<file path="src/rtl/alu_pkg.sv">
// rtl/alu_pkg.sv - shared types, opcodes and instruction field positions for the ALU sequencer
package alu_pkg;

    localparam int WIDTH = 8;
    localparam int NREGS = 4;

    typedef enum logic [2:0] {
        OP_OR    = 3'b000,
        OP_AND   = 3'b001,
        OP_XOR   = 3'b010,
        OP_NOTA  = 3'b011,
        OP_ADD   = 3'b100,
        OP_SUB   = 3'b101,
        OP_INCA  = 3'b110,
        OP_INCB  = 3'b111
    } alu_op_e;

    typedef enum logic [1:0] {
        CL_ALU   = 2'b00,
        CL_LOADI = 2'b01,
        CL_OUT   = 2'b10,
        CL_NOP   = 2'b11
    } instr_class_e;

    typedef enum logic [1:0] {
        S_IDLE     = 2'b00,
        S_EXEC     = 2'b01,
        S_OUT_WAIT = 2'b10
    } seq_state_e;

    localparam int CLASS_HI  = 15;
    localparam int CLASS_LO  = 14;
    localparam int OP_HI     = 13;
    localparam int OP_LO     = 11;
    localparam int RD_HI     = 10;
    localparam int RD_LO     = 9;
    localparam int RA_HI     = 8;
    localparam int RA_LO     = 7;
    localparam int RB_HI     = 6;
    localparam int RB_LO     = 5;
    localparam int LRD_HI    = 9;
    localparam int LRD_LO    = 8;
    localparam int IMM_HI    = 7;
    localparam int IMM_LO    = 0;
    localparam int SKIPZ_BIT = 13;

endpackage

</file>
<file path="src/rtl/alu_regfile.sv">
// rtl/alu_regfile.sv - register file with two asynchronous read ports and one synchronous write port
module alu_regfile #(
    parameter int WIDTH = 8,
    parameter int NREGS = 4,
    parameter int AW    = $clog2(NREGS)
) (
    input  logic             clk,
    input  logic             rst_n,
    input  logic             we,
    input  logic [AW-1:0]    waddr,
    input  logic [WIDTH-1:0] wdata,
    input  logic [AW-1:0]    raddr_a,
    output logic [WIDTH-1:0] rdata_a,
    input  logic [AW-1:0]    raddr_b,
    output logic [WIDTH-1:0] rdata_b
);

    logic [WIDTH-1:0] regs [NREGS];

    always_ff @(posedge clk) begin
        if (!rst_n) begin
            for (int i = 0; i < NREGS; i++) begin
                regs[i] <= '0;
            end
        end else if (we) begin
            regs[waddr] <= wdata;
        end
    end

    assign rdata_a = regs[raddr_a];
    assign rdata_b = regs[raddr_b];

endmodule

</file>
<file path="src/rtl/alu_sequencer.sv">
// rtl/alu_sequencer.sv - instruction sequencer driving an external 8-bit ALU; optional ALU_SEQUENCER_FLAGS_EN adds zero flag and SKIPZ
module alu_sequencer
    import alu_pkg::*;
#(
    parameter int WIDTH = alu_pkg::WIDTH,
    parameter int NREGS = alu_pkg::NREGS
) (
    input  logic             clk,
    input  logic             rst_n,
    input  logic             instr_valid,
    output logic             instr_ready,
    input  logic [15:0]      instr,
    output logic [WIDTH-1:0] alu_a,
    output logic [WIDTH-1:0] alu_b,
    output logic [2:0]       alu_op,
    input  logic [WIDTH-1:0] alu_x,
    output logic             res_valid,
    input  logic             res_ready,
    output logic [WIDTH-1:0] res_data
`ifdef ALU_SEQUENCER_FLAGS_EN
    ,
    output logic             zero
`endif
);

    localparam int AW = $clog2(NREGS);

    seq_state_e       state, state_nxt;
    instr_class_e     cls;
    alu_op_e          ir_op;
    logic [AW-1:0]    ir_rd, ir_ra, ir_rb;
    logic             accept, discard;
    logic             rf_we;
    logic [AW-1:0]    rf_waddr, raddr_a;
    logic [WIDTH-1:0] rf_wdata, rdata_a, rdata_b;
    logic             unused_instr_bits;

    assign cls               = instr_class_e'(instr[CLASS_HI:CLASS_LO]);
    assign accept            = instr_valid & instr_ready;
    assign res_valid         = (state == S_OUT_WAIT);
    assign unused_instr_bits = ^instr[4:0];

`ifdef ALU_SEQUENCER_FLAGS_EN
    logic zero_q, skip_q, skipz_hit;
    assign discard   = skip_q;
    assign skipz_hit = (cls == CL_NOP) && instr[SKIPZ_BIT] && zero_q;
    assign zero      = zero_q;

    always_ff @(posedge clk) begin
        if (!rst_n) begin
            zero_q <= 1'b0;
            skip_q <= 1'b0;
        end else begin
            // A discarded instruction only consumes the pending skip, it never arms a new one
            if (accept) skip_q <= skip_q ? 1'b0 : skipz_hit;
            if (state == S_EXEC) zero_q <= (alu_x == '0);
        end
    end
`else
    assign discard = 1'b0;
`endif

    alu_regfile #(.WIDTH(WIDTH), .NREGS(NREGS)) u_regfile (
        .clk     (clk),
        .rst_n   (rst_n),
        .we      (rf_we),
        .waddr   (rf_waddr),
        .wdata   (rf_wdata),
        .raddr_a (raddr_a),
        .rdata_a (rdata_a),
        .raddr_b (ir_rb),
        .rdata_b (rdata_b)
    );

    always_ff @(posedge clk) begin
        if (!rst_n) state <= S_IDLE;
        else        state <= state_nxt;
    end

    always_comb begin
        state_nxt   = state;
        instr_ready = 1'b0;
        alu_a       = '0;
        alu_b       = '0;
        alu_op      = 3'b000;
        rf_we       = 1'b0;
        rf_waddr    = instr[LRD_HI:LRD_LO];
        rf_wdata    = instr[IMM_HI:IMM_LO];
        raddr_a     = instr[RA_HI:RA_LO];
        case (state)
            S_IDLE: begin
                instr_ready = 1'b1;
                if (accept && !discard) begin
                    case (cls)
                        CL_ALU:   state_nxt = S_EXEC;
                        CL_OUT:   state_nxt = S_OUT_WAIT;
                        CL_LOADI: rf_we     = 1'b1;
                        default:  state_nxt = S_IDLE;
                    endcase
                end
            end
            S_EXEC: begin
                raddr_a   = ir_ra;
                alu_a     = rdata_a;
                alu_b     = rdata_b;
                alu_op    = ir_op;
                rf_we     = 1'b1;
                rf_waddr  = ir_rd;
                rf_wdata  = alu_x;
                state_nxt = S_IDLE;
            end
            S_OUT_WAIT: begin
                if (res_ready) state_nxt = S_IDLE;
            end
            default: state_nxt = S_IDLE;
        endcase
    end

    // res_data is a snapshot taken at the OUT accept edge and held through OUT_WAIT
    always_ff @(posedge clk) begin
        if (!rst_n) begin
            ir_op    <= OP_OR;
            ir_rd    <= '0;
            ir_ra    <= '0;
            ir_rb    <= '0;
            res_data <= '0;
        end else if (accept) begin
            ir_op <= alu_op_e'(instr[OP_HI:OP_LO]);
            ir_rd <= instr[RD_HI:RD_LO];
            ir_ra <= instr[RA_HI:RA_LO];
            ir_rb <= instr[RB_HI:RB_LO];
            if (!discard && cls == CL_OUT) res_data <= rdata_a;
        end
    end

endmodule

</file>
<file path="config.mk">
export PLATFORM = asap7
export DESIGN_NAME = alu_sequencer
export DESIGN_NICKNAME = d
export VERILOG_FILES = /design/src/rtl/alu_pkg.sv /design/src/rtl/alu_regfile.sv /design/src/rtl/alu_sequencer.sv
export SDC_FILE = /design/constraint.sdc
export NUM_CORES = 1
export LEC_CHECK = 0
export ABC_AREA = 1
export ABC_CLOCK_PERIOD_IN_PS = 730
export BUFFER_PORTS_ARGS = -buffer_cell BUFx3_ASAP7_75t_R
export CORE_MARGIN = 1
export CORE_UTILIZATION = 40
export CORNER = TC
export CTS_BUF_LIST = BUFx4_ASAP7_75t_R
export DETAILED_ROUTE_END_ITERATION = 7
export HOLD_SLACK_MARGIN = 6.0
export PLACE_DENSITY = 0.65
export SLEW_MARGIN = 20
export SYNTH_ARGS = -nofsm -noshare
export SYNTH_HDL_FRONTEND = slang
export SYNTH_HIERARCHICAL = 1
export SYNTH_MINIMUM_KEEP_SIZE = 0
export SYNTH_SLANG_ARGS = --single-unit
</file>
<file path="constraint.sdc">
# times in ps, capacitances in fF
create_clock -name clk -period 730 [get_ports clk]
set_input_delay 146 -clock clk [delete_from_list [all_inputs] [get_ports clk]]
set_output_delay 146 -clock clk [all_outputs]
set_load 1 [all_outputs]
</file>
==> results of run 1 <==
worst register-to-register path, delay by kind of cell (launching register included):
family                 cells  stage delay [ps]
AO/OA/AOI/OAI              3              211
buffers and inverters      2              147
flip-flops                 1               84
AND/OR/NAND/NOR            3               90
per-stage QoR:
step	std cells	instance area, sq um	power, uW	utilization (%)	worst slack [ps]
floorplan	368	47.88	129.4	-	269.3
global placement	482	52.74	135.2	44.76	144.7
detailed placement	482	52.74	135.6	44.76	137.3
CTS	489	53.41	173.7	45.33	71.17
global route	489	53.41	177.9	45.33	45.59
finish	489	53.41	172.9	45.33	68.91
power breakdown:
part	total, uW	switching (uW)	internal, uW
registers	88.6	2.48	86.1
logic	43.3	26.7	16.5
clock network	41.0	27.2	13.8
total	173	56.4	116
per-layer routing:
layer | wire length, microns | part of all wire [%] | global-route usage, % | vias up
M1 | - | - | - | 1338
M2 | 406 | 41 | 17.18 | 1789
M3 | 494 | 49 | 15.04 | 138
M4 | 59 | 5.9 | 1.866 | 39
M5 | 37 | 3.7 | 1.928 | 0
M6 | 0 | 0 | 0 | 0
M7 | 0 | 0 | 0 | -
cells in the mapped netlist:
cell type   n  area [sq um]
BUFx3       3        0.2624
OA21x2      4        0.4082
BUFx5       1        0.1166
DFFHQNx1   51         14.87
NAND3x1    32         5.132
AND2x2     16         1.400
OAI21x1    41         4.782
AOI21x1    13         1.516
AND3x1     31         2.712
OR3x1       1       0.08748
NAND2x2     4        0.5832
AOI211x1    5        0.8748
BUFx12f     1        0.2624
AO31x2      2        0.4666
INVx1      32         1.400
OAI22x1    16         2.333
BUFx6f      7         1.021
NAND3x2     1        0.2916
BUFx2      11        0.8019
AO21x1     46         4.024
NOR2x1     29         2.537
NOR2x2      4        0.5832
INVx3       4        0.2916
NAND2x1     8        0.6998
AND4x1      1        0.1021
AND2x4      1        0.1458
INVx2       3        0.1750
area by class of cell:
class,count,area [sq um],share of cell area [%]
Timing Repair Buffer,57,4.986,9.337
Multi-Input combinational cell,255,28.68,53.70
Inverter,39,1.866,3.494
Clock inverter,2,0.1604,0.3003
Clock buffer,5,0.5103,0.9555
Sequential cell,51,14.87,27.85
Tap cell,80,2.333,4.368
sequential cells by signal, summed over array words and instances (netlist names):
signal	flops
ir_op	3
ir_ra	2
ir_rb	2
ir_rd	2
res_data	8
state	2
u_regfile/regs	32
cell families after synthesis:
logic type,share of synthesized area [%]
buf+inv,9.044
simple gates,29.81
flops,31.06
compound gates,30.09
final timing paths:
check	start	to	depth (start not counted)
setup / recovery	state[0]	alu_a[0]	9
hold / removal	u_regfile/regs[2][4]	u_regfile/regs[2][4]	1
setup reg to reg	state[0]	u_regfile/regs[3][4]	8
hold reg to reg	u_regfile/regs[2][4]	u_regfile/regs[2][4]	1
cell usage in the layout, fill, tap and decap left out:
cell,netlist,final
NOR2x2,4,4
AOI211x1,5,5
NAND2x1,8,8
NAND3x1,32,32
NAND2x2,4,4
OA21x2,4,4
AO31x2,2,2
OR3x1,1,1
NAND3x2,1,1
AND2x2,16,16
DFFHQNx1,51,51
INVx2,3,3
BUFx3,3,57
OAI21x1,41,41
AO21x1,46,46
AND4x1,1,1
INVx4,0,1
NOR2x1,29,29
OAI22x1,16,16
BUFx4,0,5
INVx3,4,5
AND3x1,31,31
AND2x4,1,1
INVx1,32,32
AOI21x1,13,13
==> run_results.csv, run 1 <==
group,metric,value,unit
clocking,cts_tree,"done",
detailed_routing,first_pass_iters,3,
detailed_routing,antenna_left,0,
cells_and_area,drive_gt1_share,25.18,%
min_path,worstHoldPathType,"reg -> reg",
logic_synthesis,ys_warn_count,33,
cells_and_area,syn_to_final_growth,11.54,%
power_and_ir_drop,power_density,3237,mW/mm^2
logic_synthesis,synthesis.area,47.88,sq um
clocking,cts_resized,0,
setup_path,critical_path_class,"reg -> out",
detailed_routing,vias,3304,
sta,min_period_over_period,90.56,%
setup_path,r2r_slack,185,ps
logic_synthesis,synth_seq_cells,51,
sta,rsz0062_at_grt,"false",
die,die_h,12.94,microns
power_and_ir_drop,irDropWorstVdd,1.425,mV
clocking,cts_buffers,5,
sta,min_period,661.1,ps
die,die_x,12.94,microns
sta,finClkSkew,4.531,ps
grt,overflow,0,
sta,finalMaxSlewViolations,0,
logic_synthesis,ys_seq_area_share,31.06,%
logic_synthesis,postSynthNetCount,396,
setup_path,critical-path-top-delay-family,"compound AO/OA/AOI/OAI gates",
cells_and_area,diodes,0,
setup_path,max_stage_delay,90,ps
sta,whs,51.22,ps
sta,clock.fmax,1.513,GHz
clocking,htree_levels,2,
grt,grt_start_max_net_pins,28,
placed_design,hpwl,809.8,microns
detailed_routing,routedWlPerCell,2.041,microns
setup_path,cpMostUsedCell,"AO21x1",
placed_design,gp_congestion,0.6010,
sta,max_slew_margin,38.79,%
die,dieArea,167.4,sq um
cells_and_area,nets,437,
setup_path,cp_num_buf_inv,3,
grt,grt_pass1_vias,3113,
die,io_pins,57,
sta,finalHoldViolCount,0,
die,rows,40,
job,max-cap-violations,0,
setup_path,crit_arrival,515,ps
detailed_routing,vias_per_cell,6.757,
clocking,clk_latency,59,ps
die,start_util,40.64,%
setup_path,crit_path_end_kind,"output port",
clocking,cts.sinks,51,
clocking,clock_tree.root_cell,"BUFx4",
grt,grt_pass1_wl,1581,microns
setup_path,slowest_stage,"AO21x1",
clocking,cts_buffer_depth,2,
detailed_routing,drc,0,
setup_path,cp_max_fo,26,
clocking,postCtsSetupBuffers,0,
detailed_routing,wirelength,998,microns
grt,grt_util_all_layers,7.401,%
clocking,clk_pin_slew_worst_paths,30,ps
die,core,117.8,sq um
power_and_ir_drop,leakagePower,0.04631,uW
setup_path,required,584,ps
logic_synthesis,ys_types,27,
clocking,hold_buffers,0,
sta,worst_pin_slew,195.9,ps
logic_synthesis,synth.avg_cell_area,0.1301,sq um
setup_path,critPathLaunchType,"flop",
setup_path,crit_chain,"INVx3, AND2x4, NOR2x1, AO21x1, INVx1, AO21x1, OAI22x1, AND3x1, BUFx3",
logic_synthesis,syn_inst,368,
status,status,"finished clean",
cells_and_area,fillers,595,
sta,setup_violations,0,
detailed_routing,drt_iter0_drc,43,
placed_design,numPortBuffers,56,
sta,tns,0,ps
No activity file was read; power rests on OpenSTA's default activity.
==> run 2, diff against run 1 <==
Settings changed: CELL_PAD_IN_SITES_DETAIL_PLACEMENT from default to 1, CELL_PAD_IN_SITES_GLOBAL_PLACEMENT from default to 2, CTS_BUF_LIST BUFx4_ASAP7_75t_R to default, PLACE_DENSITY 0.65 to 0.9.
==> run 2 against run 1 <==
  * Utilization increased by 0.26 points
  * Largest power group unchanged
  * Via count increased by 1.8%
  * Register-to-register slack improved by 4 ps
  * Sequential power about the same
  * Critical path type unchanged
  * Non-clock buffer count increased by 1
==> run_results.csv, run 2 (synthesis results as in run 1) <==
group,metric,value,unit
grt,grt_pass1_wl,1686,microns
sta,min_period_over_period,83.09,%
die,io_pins,57,
die,start_util,40.64,%
die,rows,40,
setup_path,critPathLaunchType,"flop",
setup_path,cp_max_fo,26,
cells_and_area,syn_to_final_growth,12.18,%
cells_and_area,reg_top3,"u_regfile/regs (32), res_data (8), ir_op (3)",
clocking,htree_levels,2,
cells_and_area,final_cell_mix,"BUFx3 (58), DFFHQNx1 (51), AO21x1 (46), OAI21x1 (41)",
power_and_ir_drop,power_density,3353,mW/mm^2
cells_and_area,diodes,0,
cells_and_area,layout_commonest_cell,"BUFx3",
detailed_routing,vias,3363,
min_path,worstHoldEndpoint,"u_regfile/regs[2][1]",
sta,whs,51.35,ps
detailed_routing,first_pass_iters,3,
clocking,cts_buffer_depth,2,
grt,grt_start_max_net_pins,28,
placed_design,hpwl,840.7,microns
setup_path,critical_path_class,"reg -> out",
sta,max_slew_margin,38.49,%
sta,worst_pin_slew,196.8,ps
detailed_routing,wirelength,1055,microns
grt,grt_pass1_vias,3296,
power_and_ir_drop,leakagePower,0.04674,uW
setup_path,crit_path_end_kind,"output port",
status,status,"finished clean",
clocking,cts_tree,"done",
sta,finalMaxSlewViolations,0,
setup_path,r2r_slack,189,ps
cells_and_area,nets,438,
clocking,clk_pin_slew_worst_paths,30,ps
setup_path,r2r_start,"state[0]",
min_path,worstHoldPathType,"reg -> reg",
sta,rsz0062_at_grt,"false",
cells_and_area,regMostFlops,"u_regfile/regs",
sta,finClkSkew,4.164,ps
setup_path,timing.rr.end,"u_regfile/regs[3][0]",
power_and_ir_drop,irDropWorstVdd,1.321,mV
sta,clock.fmax,1.649,GHz
sta,min_period,606.6,ps
detailed_routing,vias_per_cell,6.849,
detailed_routing,drc,0,
grt,overflow,0,
job,max-cap-violations,0,
detailed_routing,antenna_left,0,
clocking,hold_buffers,0,
die,core,117.8,sq um
cells_and_area,largest_reg_flops,32,
die,dieArea,167.4,sq um
cells_and_area,drive_gt1_share,25.55,%
grt,grt_util_all_layers,7.910,%
sta,finalHoldViolCount,0,
placed_design,gp_congestion,0.5632,
clocking,clk_latency,59,ps
placed_design,numPortBuffers,56,
sta,tns,0,ps
clocking,cts_buffers,5,
detailed_routing,routedWlPerCell,2.149,microns
setup_path,crit_arrival,461,ps
die,die_h,12.94,microns
cells_and_area,ff_latch_area,14.87,sq um
power_and_ir_drop,total_power,180.1,uW
die,die_x,12.94,microns
cells_and_area,fillers,772,
min_path,min-delay-start,"u_regfile/regs[2][1]",
sta,setup_violations,0,
clocking,clock_tree.root_cell,"BUFx4",
min_path,worstHoldPathCells,1,
cells_and_area,multi_input_area,28.68,sq um
setup_path,r2r_cells,8,
detailed_routing,drt_iter0_drc,105,
clocking,cts_resized,0,
clocking,cts.sinks,51,
setup_path,required,584,ps
clocking,postCtsSetupBuffers,0,
[run 2: through the flow]
step / setup slack [ps] / utilization [%] / std cells / instance area, sq um
2_1_floorplan: 269.3 / - / 368 / 47.88
3_3_place_gp: 195.2 / 44.84 / 483 / 52.82
3_5_place_dp: 194.7 / 44.84 / 483 / 52.82
4_1_cts: 127.8 / 45.59 / 491 / 53.71
5_1_grt: 106.0 / 45.59 / 491 / 53.71
6_report: 123.4 / 45.59 / 491 / 53.71
[run 2: worst max path at each step]
| stage | slack (ps) | start | to | cells after the start |
|---|---|---|---|---|
| after CTS | 128 | state[0] | alu_a[3] | 10 |
| final | 123 | state[0] | alu_a[3] | 10 |
| after floorplan | 269 | instr[7] | alu_a[0] | 7 |
| after global routing | 106 | state[0] | alu_a[3] | 10 |
| after detailed placement | 195 | instr[7] | alu_a[3] | 10 |
| after global placement | 195 | instr[7] | alu_a[3] | 10 |
[run 2: final cells by class]
class                   instances  area share (%)
multi-input cells             255           53.39
flip-flops and latches         51           27.69
repair buffers                 58           9.446
well taps                      80           4.343
inverters                      39           3.474
clock buffers                   6           1.330
clock inverters                 2          0.3257
[run 2: report_power, final]
part	switching [uW]	total, uW	internal [uW]	leakage [uW]
sequential	2.49	88.6	86.1	0.0113
clock	28.1	47.8	19.7	0.00111
combinational	27.2	43.8	16.5	0.0344
total	57.7	180	122	0.0467
[run 2: worst max-delay path: stages, from the launching register on]
cell and delay [ps]:
DFFHQNx1 85, INVx3 47, AND2x4 41, NOR2x1 15
AO21x1 18, BUFx3 39, INVx1 45, AO21x1 35
OAI22x1 20, AND3x1 29, BUFx3 18
[run 2: routing by layer]
metal  wire [microns]  track usage (%)  up-vias
M7                  0                0        -
M6                  0                0        0
M5                 31            1.730        0
M4                 68            1.914       36
M3                526            16.37      137
M2                429            18.41     1849
M1                  -                -     1341
==> run 3, diff against run 2 <==
Settings changed: ABC_CLOCK_PERIOD_IN_PS 730 to 570, CORE_UTILIZATION 40 to 38, PLACE_DENSITY 0.9 to 0.87.
Clock period 730 ps to 570 ps, I/O delays scaled along.
==> run 3 against run 2 <==
  * Setup slack got worse by 100 ps
  * Hold slack got worse by 0.22 ps
  * Clock power rose by 62%
  * Highest routed layer unchanged
  * Wire length rose by 0.76%
  * Die area rose by 4.5%
  * Non-clock buffer count rose by 2
  * Global-route usage fell by 0.23 points
==> run_results.csv, run 3 (synthesis results as in run 1) <==
group,metric,value,unit
detailed_routing,first_pass_iters,3,
power_and_ir_drop,seq_power_share,46.0,%
status,status,"finished clean",
detailed_routing,drc,0,
sta,finalHoldViolCount,0,
detailed_routing,wirelength,1063,microns
power_and_ir_drop,p_comb_share,22.8,%
setup_path,cp_num_buf_inv,4,
sta,min_period_over_period,96.33,%
sta,rsz0062_at_grt,"false",
sta,worst_pin_slew,198.5,ps
sta,min_period,549.1,ps
setup_path,crit_chain,"INVx4, AND2x4, NOR2x1, AO21x1, BUFx3, INVx1, AO21x1, OAI22x1, AND3x1, BUFx3",
placed_design,dpl_cell_area,53.06,sq um
setup_path,r2r_cells,9,
power_and_ir_drop,power_density,4545,mW/mm^2
setup_path,slowest_stage,"DFFHQNx2",
min_path,worstHoldPathType,"reg -> reg",
sta,finalMaxSlewViolations,0,
die,core,123.7,sq um
cells_and_area,reg_top3,"u_regfile/regs (32), res_data (8), ir_op (3)",
power_and_ir_drop,pwr-share-clk,31.3,%
clocking,cts_buffer_depth,2,
power_and_ir_drop,irDropWorstVdd,2.410,mV
detailed_routing,antenna_left,0,
cells_and_area,nets,440,
power_and_ir_drop,leakagePower,0.04765,uW
cells_and_area,largest_reg_flops,32,
clocking,htree_levels,2,
placed_design,hpwl,864.7,microns
cells_and_area,final_cell_mix,"BUFx3 (60), DFFHQNx1 (50), AO21x1 (46), OAI21x1 (41)",
die,rows,41,
cells_and_area,stdcell_area,54.31,sq um
cells_and_area,drive_gt1_share,26.15,%
cells_and_area,syn_to_final_growth,13.43,%
clocking,hold_buffers,0,
job,max-cap-violations,0,
clocking,cts_resized,0,
placed_design,gp_congestion,0.5823,
power_and_ir_drop,swShare,29.46,%
setup_path,crit_arrival,435,ps
setup_path,worstSetupPathDepth,10,
setup_path,required,456,ps
detailed_routing,vias,3336,
setup_path,max_stage_delay,79,ps
clocking,clock_tree.root_cell,"BUFx4",
detailed_routing,vias_per_cell,6.739,
sta,setup_violations,0,
placed_design,numPortBuffers,56,
sta,whs,51.13,ps
sta,max_slew_margin,37.97,%
die,dieArea,174.9,sq um
setup_path,critical-path-top-delay-family,"buffers and inverters",
sta,finClkSkew,3.756,ps
die,io_pins,57,
setup_path,crit_path_end_kind,"output port",
grt,overflow,0,
setup_path,cp_max_fo,26,
detailed_routing,routedWlPerCell,2.147,microns
sta,tns,0,ps
grt,grt_start_max_net_pins,28,
power_and_ir_drop,p_int,174.1,uW
sta,clock.fmax,1.821,GHz
die,start_util,38.69,%
die,die_h,13.23,microns
clocking,clk_pin_slew_worst_paths,28,ps
detailed_routing,drt_iter0_drc,80,
min_path,worstHoldPathCells,1,
cells_and_area,diodes,0,
grt,grt_pass1_vias,3252,
grt,grt_pass1_wl,1703,microns
clocking,postCtsSetupBuffers,0,
power_and_ir_drop,switching_power,72.71,uW
clocking,cts_tree,"done",
clocking,cts.sinks,51,
clocking,clk_latency,60,ps
setup_path,critPathLaunchType,"flop",
clocking,cts_buffers,5,
die,die_x,13.23,microns
cells_and_area,fin_util,43.89,%
cells_and_area,regMostFlops,"u_regfile/regs",
cells_and_area,layout_commonest_cell,"BUFx3",
grt,grt_util_all_layers,7.676,%
setup_path,critical_path_class,"reg -> out",
[run 3: cell types whose count changed in the layout (fill, tap and decap cells not counted)]
cell,previous run,this run
BUFx3,58,60
INVx3,5,3
BUFx2,0,1
BUFx24,0,1
DFFHQNx1,51,50
DFFHQNx2,0,1
INVx4,0,1
INVx5,1,0
[run 3: final cells by class]
cell class              count  area (sq um)
fillers                   791         69.43
multi-input cells         255         28.68
flip-flops and latches     51         14.89
repair buffers             60         5.249
well taps                  82         2.391
inverters                  39         1.881
clock buffers               8         1.225
[run 3: power by group through the flow]
stage / Sequential (uW) / Clock (uW) / Combinational (uW)
finish: 114 / 77.2 / 56.2
global route: 114 / 81.4 / 58.9
CTS: 114 / 78.5 / 56.3
detailed placement: 118 / 0 / 56.2
global placement: 118 / 0 / 55.5
floorplan: 118 / 0 / 48.2
[run 3: path summary, 6_finish.rpt]
check	start	end	slack, ps
max	state[0]	alu_a[5]	21
max reg2reg	state[0]	u_regfile/regs[3][4]	101
min reg2reg	u_regfile/regs[2][2]	u_regfile/regs[2][2]	51
min	u_regfile/regs[2][2]	u_regfile/regs[2][2]	51
[run 3: through the flow]
step | setup slack, ps | total power [uW] | cells
3_5_place_dp | 75.01 | 174.3 | 487
2_1_floorplan | 165.2 | 165.7 | 368
3_3_place_gp | 83.61 | 173.6 | 487
6_report | 20.91 | 246.8 | 495
5_1_grt | 3.053 | 254.0 | 495
4_1_cts | 3.992 | 248.3 | 495
[run 3: metal layers]
metal	wire, microns	part of all wire, %	vias to the layer above	global-route usage, %
M1	-	-	1345	-
M3	539	51	124	16.13
M2	427	40	1830	16.52
M5	41	3.9	0	2.424
M6	0	0	0	0
M7	0	0	-	0
M4	53	5.0	37	2.339
